===== src/rtl/brush_painter.sv =====
// brush_painter: turns one clipped square brush command, or a full-canvas
// clear, into a stream of single-pixel writes, one per clock.
// Ports:
//   clk, reset (sync, active high)
//   start, clear, cx, cy, radius, color : command inputs, sampled in IDLE
//   busy, done                          : command status
//   brush, wx, wy, newColor             : pixel store write port
module brush_painter #(
    parameter int         CANVAS_BITS = 7,
    parameter logic [2:0] ERASE_COLOR = 3'b000
) (
    input  logic       clk,
    input  logic       reset,
    input  logic       start,
    input  logic       clear,
    input  logic [7:0] cx,
    input  logic [7:0] cy,
    input  logic [2:0] radius,
    input  logic [2:0] color,
    output logic       busy,
    output logic       done,
    output logic       brush,
    output logic [7:0] wx,
    output logic [7:0] wy,
    output logic [2:0] newColor
);

    localparam int                CB   = CANVAS_BITS;
    localparam logic signed [9:0] NMAX = 10'sd2 ** CB - 10'sd1;

    typedef enum logic [1:0] {IDLE, PAINT, CLEAR, DONE} state_t;

    state_t        state_q, state_d;
    logic [CB-1:0] x_q, x_d, y_q, y_d;
    logic [CB-1:0] xlo_q, xlo_d, xhi_q, xhi_d, yhi_q, yhi_d;
    logic [2:0]    col_q, col_d;
    logic          busy_q, busy_d, done_q, done_d, brush_q, brush_d;
    logic [7:0]    wx_q, wx_d, wy_q, wy_d;
    logic [2:0]    nc_q, nc_d;

    // Clipping of the requested footprint, evaluated on the accept edge.
    logic signed [9:0] cx_s, cy_s, r_s;
    logic signed [9:0] xlo_s, xhi_s, ylo_s, yhi_s;
    logic              empty;

    always_comb begin
        cx_s  = signed'({2'b00, cx});
        cy_s  = signed'({2'b00, cy});
        r_s   = signed'({7'd0, radius});
        xlo_s = cx_s - r_s;
        xhi_s = cx_s + r_s;
        ylo_s = cy_s - r_s;
        yhi_s = cy_s + r_s;
        if (xlo_s < 10'sd0) xlo_s = 10'sd0;
        if (ylo_s < 10'sd0) ylo_s = 10'sd0;
        if (xhi_s > NMAX)   xhi_s = NMAX;
        if (yhi_s > NMAX)   yhi_s = NMAX;
        empty = (xlo_s > xhi_s) || (ylo_s > yhi_s);
    end

    logic last;
    assign last = (x_q == xhi_q) && (y_q == yhi_q);

    always_comb begin
        state_d = state_q;
        x_d     = x_q;
        y_d     = y_q;
        xlo_d   = xlo_q;
        xhi_d   = xhi_q;
        yhi_d   = yhi_q;
        col_d   = col_q;
        busy_d  = busy_q;
        done_d  = 1'b0;
        brush_d = 1'b0;
        wx_d    = wx_q;
        wy_d    = wy_q;
        nc_d    = nc_q;
        unique case (state_q)
            IDLE: begin
                busy_d = 1'b0;
                if (clear) begin
                    state_d = CLEAR;
                    busy_d  = 1'b1;
                    x_d     = '0;
                    y_d     = '0;
                    xlo_d   = '0;
                    xhi_d   = '1;
                    yhi_d   = '1;
                    col_d   = ERASE_COLOR;
                end else if (start) begin
                    busy_d  = 1'b1;
                    state_d = empty ? DONE : PAINT;
                    x_d     = xlo_s[CB-1:0];
                    y_d     = ylo_s[CB-1:0];
                    xlo_d   = xlo_s[CB-1:0];
                    xhi_d   = xhi_s[CB-1:0];
                    yhi_d   = yhi_s[CB-1:0];
                    col_d   = color;
                end
            end
            PAINT, CLEAR: begin
                brush_d = 1'b1;
                wx_d    = 8'(x_q);
                wy_d    = 8'(y_q);
                nc_d    = col_q;
                // Row-major walk; the x counter restarts at xlo each row.
                if (x_q == xhi_q) begin
                    x_d = xlo_q;
                    y_d = y_q + 1'b1;
                end else begin
                    x_d = x_q + 1'b1;
                end
                if (last) state_d = DONE;
            end
            DONE: begin
                done_d  = 1'b1;
                state_d = IDLE;
            end
            default: state_d = IDLE;
        endcase
    end

    always_ff @(posedge clk) begin
        if (reset) begin
            state_q <= IDLE;
            x_q     <= '0;
            y_q     <= '0;
            xlo_q   <= '0;
            xhi_q   <= '0;
            yhi_q   <= '0;
            col_q   <= '0;
            busy_q  <= 1'b0;
            done_q  <= 1'b0;
            brush_q <= 1'b0;
            wx_q    <= '0;
            wy_q    <= '0;
            nc_q    <= '0;
        end else begin
            state_q <= state_d;
            x_q     <= x_d;
            y_q     <= y_d;
            xlo_q   <= xlo_d;
            xhi_q   <= xhi_d;
            yhi_q   <= yhi_d;
            col_q   <= col_d;
            busy_q  <= busy_d;
            done_q  <= done_d;
            brush_q <= brush_d;
            wx_q    <= wx_d;
            wy_q    <= wy_d;
            nc_q    <= nc_d;
        end
    end

    assign busy     = busy_q;
    assign done     = done_q;
    assign brush    = brush_q;
    assign wx       = wx_q;
    assign wy       = wy_q;
    assign newColor = nc_q;

endmodule


===== config.mk =====
export PLATFORM = asap7
export DESIGN_NAME = brush_painter
export DESIGN_NICKNAME = d
export VERILOG_FILES = /design/src/rtl/brush_painter.sv
export SDC_FILE = /design/constraint.sdc
export NUM_CORES = 1
export LEC_CHECK = 0
export BUFFER_PORTS_ARGS = -buffer_cell BUFx4_ASAP7_75t_R
export CORE_ASPECT_RATIO = 0.75
export CORE_MARGIN = 3
export CORE_UTILIZATION = 50
export CORNER = BC
export CTS_BUF_LIST = BUFx16f_ASAP7_75t_R
export DETAILED_ROUTE_END_ITERATION = 16
export PLACE_DENSITY = 0.72
export SLEW_MARGIN = 20
export SYNTH_ARGS = -nofsm -noshare
export SYNTH_HDL_FRONTEND = slang
export SYNTH_SLANG_ARGS = --single-unit

===== constraint.sdc =====
# times in ps, capacitances in fF
create_clock -name clk -period 230 [get_ports clk]
set_input_delay 11.5 -clock clk [delete_from_list [all_inputs] [get_ports clk]]
set_output_delay 11.5 -clock clk [all_outputs]
set_load 2 [all_outputs]

==> impl_summary.log, run 1 <==
INFO  metric via_count = between 3k and 4k
INFO  metric cp_data_required_time = roughly 260 ps
INFO  metric grtUsagem3 = under 10%
INFO  metric comb_power_share = between 40 and 50%
INFO  metric netSwitchingFraction = about a third
INFO  metric clock_path_buffers = 2
INFO  metric worst_setup_path_end_kind = register
INFO  metric pre_cts_ws = approximately 14 ps
INFO  metric use_m2 = 13.1%
INFO  metric drt_iter0_markers = about 110
INFO  metric detail_route.first_pass.iterations = 4
INFO  metric final_critical_path_required_period = between 200 and 250 ps
INFO  metric global_route.usage.m4 = under 10%
INFO  metric floorplan.die_area = 271 µm²
INFO  metric postSynthAreaPerCell = 0.128 µm²
INFO  metric synthCells = ~420
INFO  metric ys_seq_area_share = between 30% and 40%
INFO  metric layout.core_utilization = approximately three fifths
INFO  metric clock_power_share = 24.3%
INFO  metric postSynthRegisterBits = 60
INFO  metric synth_async_sr_flop_share = 0%
INFO  metric gr-usage-all-layers = 4.84%
INFO  metric top_usage_layer = M2
INFO  metric global_route_wire_length_before_repair = roughly 1.7 mm
INFO  metric drc_errors = 0
INFO  metric antennaDiodeCount = 0
INFO  metric min_period_over_period = 93.2%
INFO  metric power_density = 35600 nW/µm²
INFO  metric result_of_the_run = finished clean
INFO  metric post_synth_num_cell_types = 38
INFO  metric finalClockSkew = around 2.4 ps
INFO  metric synth_flop_cell = DFFHQNx1
INFO  metric port_buffers = 45
INFO  metric post_synth_main_area_contributors = DFFHQNx1 (32%), XNOR2x2 (8.3%), OA211x2 (6.2%)
INFO  metric clk-insertion-delay-late = roughly 36 ps
INFO  metric crit_path_max_fanout = 9
INFO  metric synth.cells.most_frequent = DFFHQNx1 (60), INVx1 (58), AO21x1 (34)
INFO  metric hold_path_class = input port to register
INFO  metric max_clock_freq = ~4700 MHz
INFO  metric synthMostInstantiatedCell = DFFHQNx1
INFO  metric holdBufCountCts = 0
INFO  metric synthDominantAreaCellType = DFFHQNx1
INFO  metric max_cap_viol_count = 0
INFO  metric max-vdd-ir-drop = ~9 mV
INFO  metric power.total = about 2.2 mW
INFO  metric slew-limit-headroom = between 70% and 80%
INFO  metric io_pins = between 40 and 50
INFO  metric core_area = ~100 µm²
INFO  metric cts_tree = done
INFO  metric grt_setup_unrepaired = no
INFO  metric max_slew.worst_pin.slew = about 86 ps
INFO  metric crit_arrival = 245 ps
INFO  metric power_internal = 1.52 mW
INFO  metric grt_max_degree = 32
INFO  metric number_of_warnings_issued_by_yosys = 1
INFO  metric clock_sinks = 60
INFO  metric grt-ovfl-total = 0
INFO  metric cts-buffers-inserted = 9
INFO  metric cts_resized = 0
INFO  metric drv_slew = 0
INFO  metric nFillCells = 536
INFO  metric vias_in_the_first_global_route = approximately 3.3k
INFO  metric route.final.wire_length = between 1 and 1.5 mm
INFO  metric detail_route.vias_per_cell = between 7 and 8
INFO  metric final.hold.worst_slack = around 3.3 ps
INFO  metric rows = 32
INFO  metric regToRegSetupSlack = approximately 16 ps
INFO  metric fin_setup_tns = 0 ps
INFO  metric weighted_congestion_at_the_end_of_routability_driven_global_placement = about 0.56
INFO  metric power_switching = between 700 and 800 µW
INFO  metric clkTransAtPathRegs = approximately 7.4 ps
INFO  metric die_x = 18.0 µm
INFO  metric die_height = about 15 µm
INFO  metric ant_nets = 0
INFO  metric drive_above_1_share = 42.6%
INFO  metric final-setup-viol-count = 0
INFO  metric initial_utilization = a little over half
INFO  metric static-leakage-power = just over 40 nW
INFO  metric cts_post_setup_buffers_inserted = 0
INFO  metric launching_element_type_of_the_critical_path = register
INFO  metric detail_route.wl_per_cell = 2.07 µm
INFO  metric finalHoldViolations = 0
INFO  metric hpwl_dp = between 800 and 900 µm
INFO  metric clock-root-buffer = BUFx16f
INFO  metric cts_htree_levels = 3
INFO  metric postLayoutSetupSlackWorst = around 16 ps
INFO  metric post_synth_instance_area = ~54 µm²
INFO  metric seq_pwr_share = 31.4%
INFO  metric nets = approximately 500
INFO  metric post-synth-top-area-fraction = between 30% and 40%
INFO  metric synthesis_to_layout_area_growth = 15.6%
INFO  metric critPathKind = register to register
-- area by class of cell --
cell class / instances / area (µm²) / area share [%]
tie cells: 2 / 0.0875 / 0.139
well taps: 64 / 1.87 / 2.97
clock buffers: 9 / 2.89 / 4.60
flip-flops and latches: 60 / 17.5 / 27.9
clock inverters: 5 / 0.306 / 0.488
repair buffers: 58 / 5.79 / 9.22
inverters: 60 / 2.67 / 4.25
multi-input cells: 275 / 31.7 / 50.5
-- logic make-up after synthesis --
kind of cell             after synthesis  share of synthesized area [%]
adder cells (fa/ha/maj)                8                           2.34
other                                  1                         0.0805
XOR/XNOR                              39                           11.5
AND/OR/NAND/NOR                       96                           16.4
flip-flops                            60                           32.2
buffers and inverters                 87                           9.34
AO/OA/AOI/OAI                        132                           28.1
-- layer usage --
metal,routed length [µm],part of all wire (%)
M2,517,47
M3,401,36
M4,170,15
M5,16,1.4
M6,0,0
M7,0,0
-- layout by cell type (no fill, tap or decap), types with 10 or more instances in the layout --
master    instances
INVx1            58
NAND2x1          17
DFFHQNx1         60
AO32x1           11
AO21x1           34
OR2x2            12
NOR2x1           20
OR3x1            10
BUFx3            12
OA21x2           24
OA211x2          29
BUFx4            45
OR4x1            10
XNOR2x2          28
XOR2x2           11
-- power groups by stage --
stage | registers (mW) | clock network [mW] | logic, mW
global route | 0.710 | 0.558 | 1.04
global placement | 0.711 | 0 | 0.987
detailed placement | 0.712 | 0 | 0.990
finish | 0.703 | 0.543 | 0.990
CTS | 0.703 | 0.547 | 0.994
floorplan | 0.704 | 0 | 0.807
-- registers in the layout, indices dropped and copies added, names as in the netlist --
register  cells
wx            7
wy            7
x_q           7
xhi_q         7
xlo_q         7
y_q           7
yhi_q         7
col_q         3
newColor      3
state_q       2
brush         1
busy          1
done          1
-- path summary, 6_finish.rpt --
kind | start | endpoint | depth (start not counted)
worst max-delay path | x_q[2] | y_q[5] | 7
worst min-delay path | reset | y_q[0] | 2
worst max register to register | x_q[2] | y_q[5] | 7
worst min register to register | xlo_q[1] | xlo_q[1] | 1
-- metrics by stage --
step | area, µm² | std cells
2_1_floorplan | 54.4 | 424
3_3_place_gp | 59.6 | 519
5_1_grt | 62.8 | 533
3_5_place_dp | 59.6 | 519
6_report | 62.8 | 533
4_1_cts | 62.8 | 533
-- worst max-delay path, cell delays in order, from the launching register on --
cell,delay [ps]
DFFHQNx1,44
XNOR2x2,24
AND4x2,34
NAND2x2,17
AO21x1,25
AO21x1,19
AO22x1,19
OA211x2,25
Note: power is estimated with default switching activity, not from simulation.
==> inputs of run 2 (changes only) <==
- CORE_MARGIN: 3 -> 1
==> impl_summary.log, run 2 (synthesis results as in run 1) <==
INFO  metric static-leakage-power = 41.0 nW (+0.96%)
INFO  metric final_critical_path_required_period = 213 ps (-1.32 ps)
INFO  metric clock_sinks = 60 (unchanged)
INFO  metric postLayoutSetupSlackWorst = 17.0 ps (+1.32 ps)
INFO  metric max-vdd-ir-drop = 9.36 mV (+6.1%)
INFO  metric cts_resized = 0 (unchanged)
INFO  metric power_density = 36100 nW/µm² (+1.3%)
INFO  metric detail_route.first_pass.iterations = 3 (-1)
INFO  metric max_slew.worst_pin.slew = 87.0 ps (+0.712 ps)
INFO  metric floorplan.die_area = 155 µm² (-43%)
INFO  metric vias_in_the_first_global_route = 3422 (+3.1%)
INFO  metric launching_element_type_of_the_critical_path = register
INFO  metric power_switching = 728 µW (+0.94%)
INFO  metric die_height = 11.0 µm (-27%)
INFO  metric global_route_wire_length_before_repair = 1.71 mm (+0.18%)
INFO  metric timing.critical_path.slowest_stage_cell = DFFHQNx1
INFO  metric gr-usage-all-layers = 8.54% (+3.7 points)
INFO  metric regToRegSetupSlack = 17 ps (about the same)
INFO  metric critical_path.n_buffers_inverters = 2 (+2)
INFO  metric fin_setup_tns = 0 ps (unchanged)
INFO  metric post_place_cells = 523 (+0.77%)
INFO  metric slew-limit-headroom = 72.8% (-0.22 points)
INFO  metric grt-ovfl-total = 0 (unchanged)
INFO  metric core_area = 107 µm² (+3.1%)
INFO  metric cp_data_required_time = 255 ps (-5 ps)
INFO  metric max_clock_freq = 4690 MHz (+0.62%)
INFO  metric cts_tree = done
INFO  metric finalClockSkew = 2.88 ps (+0.509 ps)
INFO  metric crit_path_cell_trace = XNOR2x2, AND4x2, NAND2x2, BUFx3, OA211x2, INVx1, OA211x2, AO21x1
INFO  metric rows = 33 (+3.1%)
INFO  metric hpwl_dp = 821 µm (-7.1%)
INFO  metric clock-root-buffer = BUFx16f
INFO  metric timing.critical_path.mode_cell = OA211x2
INFO  metric route.final.wire_length = 1.06 mm (-4.5%)
INFO  metric timing.critical_path.to = x_q[4]
INFO  metric drt_iter0_markers = 137 (+27%)
INFO  metric initial_utilization = 50.8% (-1.6 points)
INFO  metric power.total = 2.28 mW (+2.1%)
INFO  metric comb_power_share = 43.3% (-1.0 points)
INFO  metric worst_setup_path_end_kind = register
INFO  metric synthesis_to_layout_area_growth = 16.5%
INFO  metric grt_setup_unrepaired = no
INFO  metric seq_pwr_share = 30.9% (-0.5 points)
INFO  metric detail_route.wl_per_cell = 1.96 µm (-5.4%)
INFO  metric worst_reg_to_reg_cells = 8 (+1)
INFO  metric reg_to_reg_startpoint = x_q[2]
INFO  metric mostFrequentLayoutCell = DFFHQNx1
INFO  metric via_count = 3833 (+2.2%)
INFO  metric holdBufCountCts = 0 (unchanged)
INFO  metric drv_slew = 0 (unchanged)
INFO  metric clkTransAtPathRegs = 8 ps (about the same)
INFO  metric nets = 497 (+0.40%)
INFO  metric antennaDiodeCount = 0 (unchanged)
INFO  metric clk-insertion-delay-late = 36 ps (about the same)
INFO  metric power_internal = 1.55 mW (+2.6%)
INFO  metric min_period_over_period = 92.6% (-0.57 points)
INFO  metric drc_errors = 0 (unchanged)
INFO  metric weighted_congestion_at_the_end_of_routability_driven_global_placement = 0.563 (+1.2%)
INFO  metric max_incr_delay_on_cp = 45 ps (about the same)
INFO  metric netSwitchingFraction = 31.9% (-0.36 points)
INFO  metric worstSetupStartpoint = x_q[2]
INFO  metric clock_power_share = 25.9% (+1.6 points)
INFO  metric crit_arrival = 238 ps (-7 ps)
INFO  metric max_cap_viol_count = 0 (unchanged)
INFO  metric clock_path_buffers = 2 (unchanged)
INFO  metric hold_path.startpoint = reset
INFO  metric regToRegEndpoint = x_q[4]
INFO  metric final-setup-viol-count = 0 (unchanged)
INFO  metric hold_path_class = input port to register
INFO  metric critPathKind = register to register
INFO  metric layout_common_cells = DFFHQNx1 (60), INVx1 (58), BUFx4 (45), AO21x1 (34), OA211x2 (29)
INFO  metric crit_path_max_fanout = 9 (unchanged)
INFO  metric die_x = 14.0 µm (-22%)
INFO  metric finalHoldViolations = 0 (unchanged)
INFO  metric ant_nets = 0 (unchanged)
INFO  metric cts_htree_levels = 3 (unchanged)
INFO  metric path_depth = 8 (+1)
INFO  metric instances_no_fill = 538 (+0.94%)
INFO  metric cts_post_setup_buffers_inserted = 0 (unchanged)
INFO  metric pre_cts_ws = 16.1 ps (+2.57 ps)
INFO  metric grt_max_degree = 25 (-22%)
INFO  metric final.hold.worst_slack = 3.45 ps (+0.123 ps)
INFO  metric result_of_the_run = finished clean
INFO  metric detail_route.vias_per_cell = 7.12 (+1.3%)
INFO  metric cts-buffers-inserted = 9 (unchanged)
INFO  metric port_buffers = 45 (unchanged)
INFO  metric cell_family_with_the_largest_share_of_critical_path_delay = compound AO/OA/AOI/OAI gates
INFO  metric drive_above_1_share = 43.0% (+0.36 points)
INFO  metric io_pins = 48 (unchanged)
-- run 2: cell types whose count changed in the layout (fill, tap and decap cells not counted) --
cell	previous run	this run
BUFx6f	1	0
BUFx16f	9	10
BUFx3	12	15
-- run 2: layer usage --
layer / part of all wire [%] / vias to the layer above / wire length (µm) / global-route usage, %
M7: 0 / - / 0 / 0
M6: 0 / 0 / 0 / 0
M5: 1.4 / 0 / 15 / 2.00
M4: 11 / 19 / 119 / 2.88
M3: 40 / 243 / 423 / 13.7
M2: 47 / 2028 / 497 / 23.5
M1: - / 1543 / - / -
-- run 2: cell type report --
cell class                      instances  area [µm²]
Fill cell                             559        43.5
Multi-Input combinational cell        275        31.7
Sequential cell                        60        17.5
Timing Repair Buffer                   60        5.90
Clock buffer                           10        3.21
Inverter                               60        2.67
Tap cell                               66        1.92
Clock inverter                          5       0.306
Tie cell                                2      0.0875
-- run 2: power by group through the flow --
stage	Clock [mW]	Combinational (mW)	Sequential (mW)
final	0.590	0.988	0.705
after CTS	0.594	0.991	0.705
after global routing	0.608	1.03	0.710
after global placement	0	0.983	0.712
after floorplan	0	0.807	0.704
after detailed placement	0	0.987	0.713
-- run 2: worst min path at each step --
stage,cells past startpoint,endpoint,slack [ps]
after floorplan,2,xhi_q[1],25
after global placement,2,y_q[0],41
after detailed placement,2,y_q[0],41
after CTS,2,y_q[0],0.8
after global routing,2,y_q[0],3
final,2,y_q[0],3
-- run 2: metrics by stage --
stage                     util [%]  cell area [µm²]
after floorplan                  -             54.4
after global placement        56.0             59.8
after detailed placement      56.0             59.8
after CTS                     59.3             63.3
after global routing          59.3             63.3
final                         59.3             63.3
==> inputs of run 3 (changes only) <==
- BUFFER_PORTS_ARGS: -buffer_cell BUFx4_ASAP7_75t_R -> -buffer_cell BUFx2_ASAP7_75t_R
- CORE_MARGIN: 1 -> 0.5
- CORE_UTILIZATION: 50 -> 30
- PLACE_DENSITY: 0.72 -> not set
==> impl_summary.log, run 3 (synthesis results as in run 1) <==
INFO  metric final_critical_path_required_period = 212 ps (-0.737 ps)
INFO  metric hold_path_class = input port to register
INFO  metric cts_tree = done
INFO  metric drive_above_1_share = 43.1% (+0.12 points)
INFO  metric mostFrequentLayoutCell = DFFHQNx1
INFO  metric regToRegEndpoint = x_q[4]
INFO  metric finalClockSkew = 3.02 ps (+0.145 ps)
INFO  metric static-leakage-power = 39.7 nW (-3.1%)
INFO  metric cts_htree_levels = 3 (unchanged)
INFO  metric nets = 498 (+0.20%)
INFO  metric hold_end = col_q[1]
INFO  metric max_cap_viol_count = 0 (unchanged)
INFO  metric post_place_cells = 544 (+4.0%)
INFO  metric layout_common_cells = DFFHQNx1 (60), INVx1 (58), BUFx2 (45), AO21x1 (34), OA211x2 (29)
INFO  metric worst_setup_path_end_kind = register
INFO  metric worst_reg_to_reg_cells = 8 (unchanged)
INFO  metric clock-root-buffer = BUFx16f
INFO  metric power_density = 35900 nW/µm² (-0.56%)
INFO  metric cts_resized = 0 (unchanged)
INFO  metric reg_to_reg_startpoint = x_q[2]
INFO  metric max_slew.worst_pin.slew = 87.2 ps (+0.115 ps)
INFO  metric drt_iter0_markers = 87 (-36%)
INFO  metric max_clock_freq = 4710 MHz (+0.35%)
INFO  metric global_route_wire_length_before_repair = 1.72 mm (+0.47%)
INFO  metric route.final.wire_length = 1.09 mm (+3.4%)
INFO  metric antennaDiodeCount = 0 (unchanged)
INFO  metric max-vdd-ir-drop = 11.3 mV (+21%)
INFO  metric clk-insertion-delay-late = 37 ps (about the same)
INFO  metric finalHoldViolations = 0 (unchanged)
INFO  metric gr-usage-all-layers = 6.45% (-2.1 points)
INFO  metric via_count = 3890 (+1.5%)
INFO  metric clock_sinks = 60 (unchanged)
INFO  metric cell_family_with_the_largest_share_of_critical_path_delay = compound AO/OA/AOI/OAI gates
INFO  metric instances_no_fill = 559 (+3.9%)
INFO  metric detail_route.first_pass.iterations = 2 (-1)
INFO  metric final.hold.worst_slack = 1.20 ps (-2.25 ps)
INFO  metric grt_max_degree = 24 (-4.0%)
INFO  metric crit_arrival = 238 ps (about the same)
INFO  metric io_pins = 48 (unchanged)
INFO  metric worstHoldPathCells = 3 (+1)
INFO  metric grt-ovfl-total = 0 (unchanged)
INFO  metric die_height = 12.7 µm (+15%)
INFO  metric drv_slew = 0 (unchanged)
INFO  metric result_of_the_run = finished clean
INFO  metric fin_setup_tns = 0 ps (unchanged)
INFO  metric port_buffers = 45 (unchanged)
INFO  metric cp_data_required_time = 255 ps (about the same)
INFO  metric slew-limit-headroom = 72.8% (about the same)
INFO  metric critical_path.n_buffers_inverters = 2 (unchanged)
INFO  metric clkTransAtPathRegs = 8 ps (about the same)
INFO  metric ant_nets = 0 (unchanged)
INFO  metric launching_element_type_of_the_critical_path = register
INFO  metric cts-buffers-inserted = 9 (unchanged)
INFO  metric initial_utilization = 30.3% (-21 points)
INFO  metric vias_in_the_first_global_route = 3344 (-2.3%)
INFO  metric crit_path_cell_trace = XNOR2x2, AND4x2, NAND2x2, BUFx3, OA211x2, INVx1, OA211x2, AO21x1
INFO  metric clock_path_buffers = 2 (unchanged)
INFO  metric min_period_over_period = 92.3% (-0.32 points)
INFO  metric regToRegSetupSlack = 18 ps (about the same)
INFO  metric hpwl_dp = 861 µm (+4.9%)
INFO  metric core_area = 179 µm² (+68%)
INFO  metric detail_route.wl_per_cell = 1.95 µm (-0.47%)
INFO  metric synthesis_to_layout_area_growth = 15.5%
INFO  metric placement.cell_area = 59.2 µm² (-0.98%)
INFO  metric final-setup-viol-count = 0 (unchanged)
INFO  metric weighted_congestion_at_the_end_of_routability_driven_global_placement = 0.544 (-3.3%)
INFO  metric hold_path.startpoint = color[1]
INFO  metric max_incr_delay_on_cp = 45 ps (about the same)
INFO  metric floorplan.die_area = 209 µm² (+35%)
INFO  metric postLayoutCellArea = 62.7 µm² (-0.92%)
INFO  metric grt_setup_unrepaired = no
INFO  metric timing.critical_path.mode_cell = OA211x2
INFO  metric crit_path_max_fanout = 9 (unchanged)
INFO  metric detail_route.vias_per_cell = 6.96 (-2.3%)
INFO  metric critPathKind = register to register
INFO  metric cts_post_setup_buffers_inserted = 0 (unchanged)
INFO  metric timing.critical_path.slowest_stage_cell = DFFHQNx1
INFO  metric holdBufCountCts = 0 (unchanged)
INFO  metric rows = 43 (+30%)
INFO  metric drc_errors = 0 (unchanged)
INFO  metric die_x = 16.5 µm (+18%)
## run 3: changes by cell type in the layout (fill, tap and decap cells not counted), sizes merged
cell  before  now
BUF       70   71
## run 3: worst max-delay path by stage
stage	start	endpoint	slack, ps	depth (start not counted)
after floorplan	x_q[5]	y_q[5]	20	7
after global placement	x_q[2]	x_q[4]	17	8
after detailed placement	x_q[2]	x_q[4]	15	8
after CTS	x_q[2]	x_q[4]	18	8
after global routing	x_q[0]	x_q[4]	12	8
final	x_q[2]	x_q[4]	18	8
## run 3: power breakdown
part | internal (mW) | switching (mW) | total, mW
registers | 0.615 | 0.0883 | 0.704
clock network | 0.400 | 0.189 | 0.589
logic | 0.504 | 0.453 | 0.957
## run 3: metal layers
layer / routed length (µm) / part of all wire [%] / vias to the layer above / GRT usage [%]
M1: - / - / 1545 / -
M2: 577 / 53 / 2093 / 19.7
M3: 385 / 35 / 231 / 8.84
M4: 107 / 9.8 / 21 / 1.92
M5: 21 / 1.9 / 0 / 1.65
M6: 0 / 0 / 0 / 0
M7: 0 / 0 / - / 0
## run 3: through the flow
stage | setup WS (ps) | util, % | total power, mW
6_report | 17.7 | 35.0 | 2.25
5_1_grt | 12.2 | 35.0 | 2.32
4_1_cts | 17.7 | 35.0 | 2.26
3_5_place_dp | 15.5 | 33.0 | 1.67
3_3_place_gp | 17.1 | 33.0 | 1.67
2_1_floorplan | 19.7 | - | 1.51
## run 3: final cells by class
cell class              instances  area, µm²
well taps                      86       2.51
repair buffers                 61       4.74
clock inverters                 5      0.306
clock buffers                  10       3.21
fillers                       837        117
inverters                      60       2.67
multi-input cells             275       31.7
flip-flops and latches         60       17.5
tie cells                       2     0.0875
## run 3: tightest hold or removal path, delay by kind of cell
kind	cells	cell delay, ps
AOI/OAI and AO/OA	1	15
buffers and inverters	1	11
and+or+nand+nor	1	10
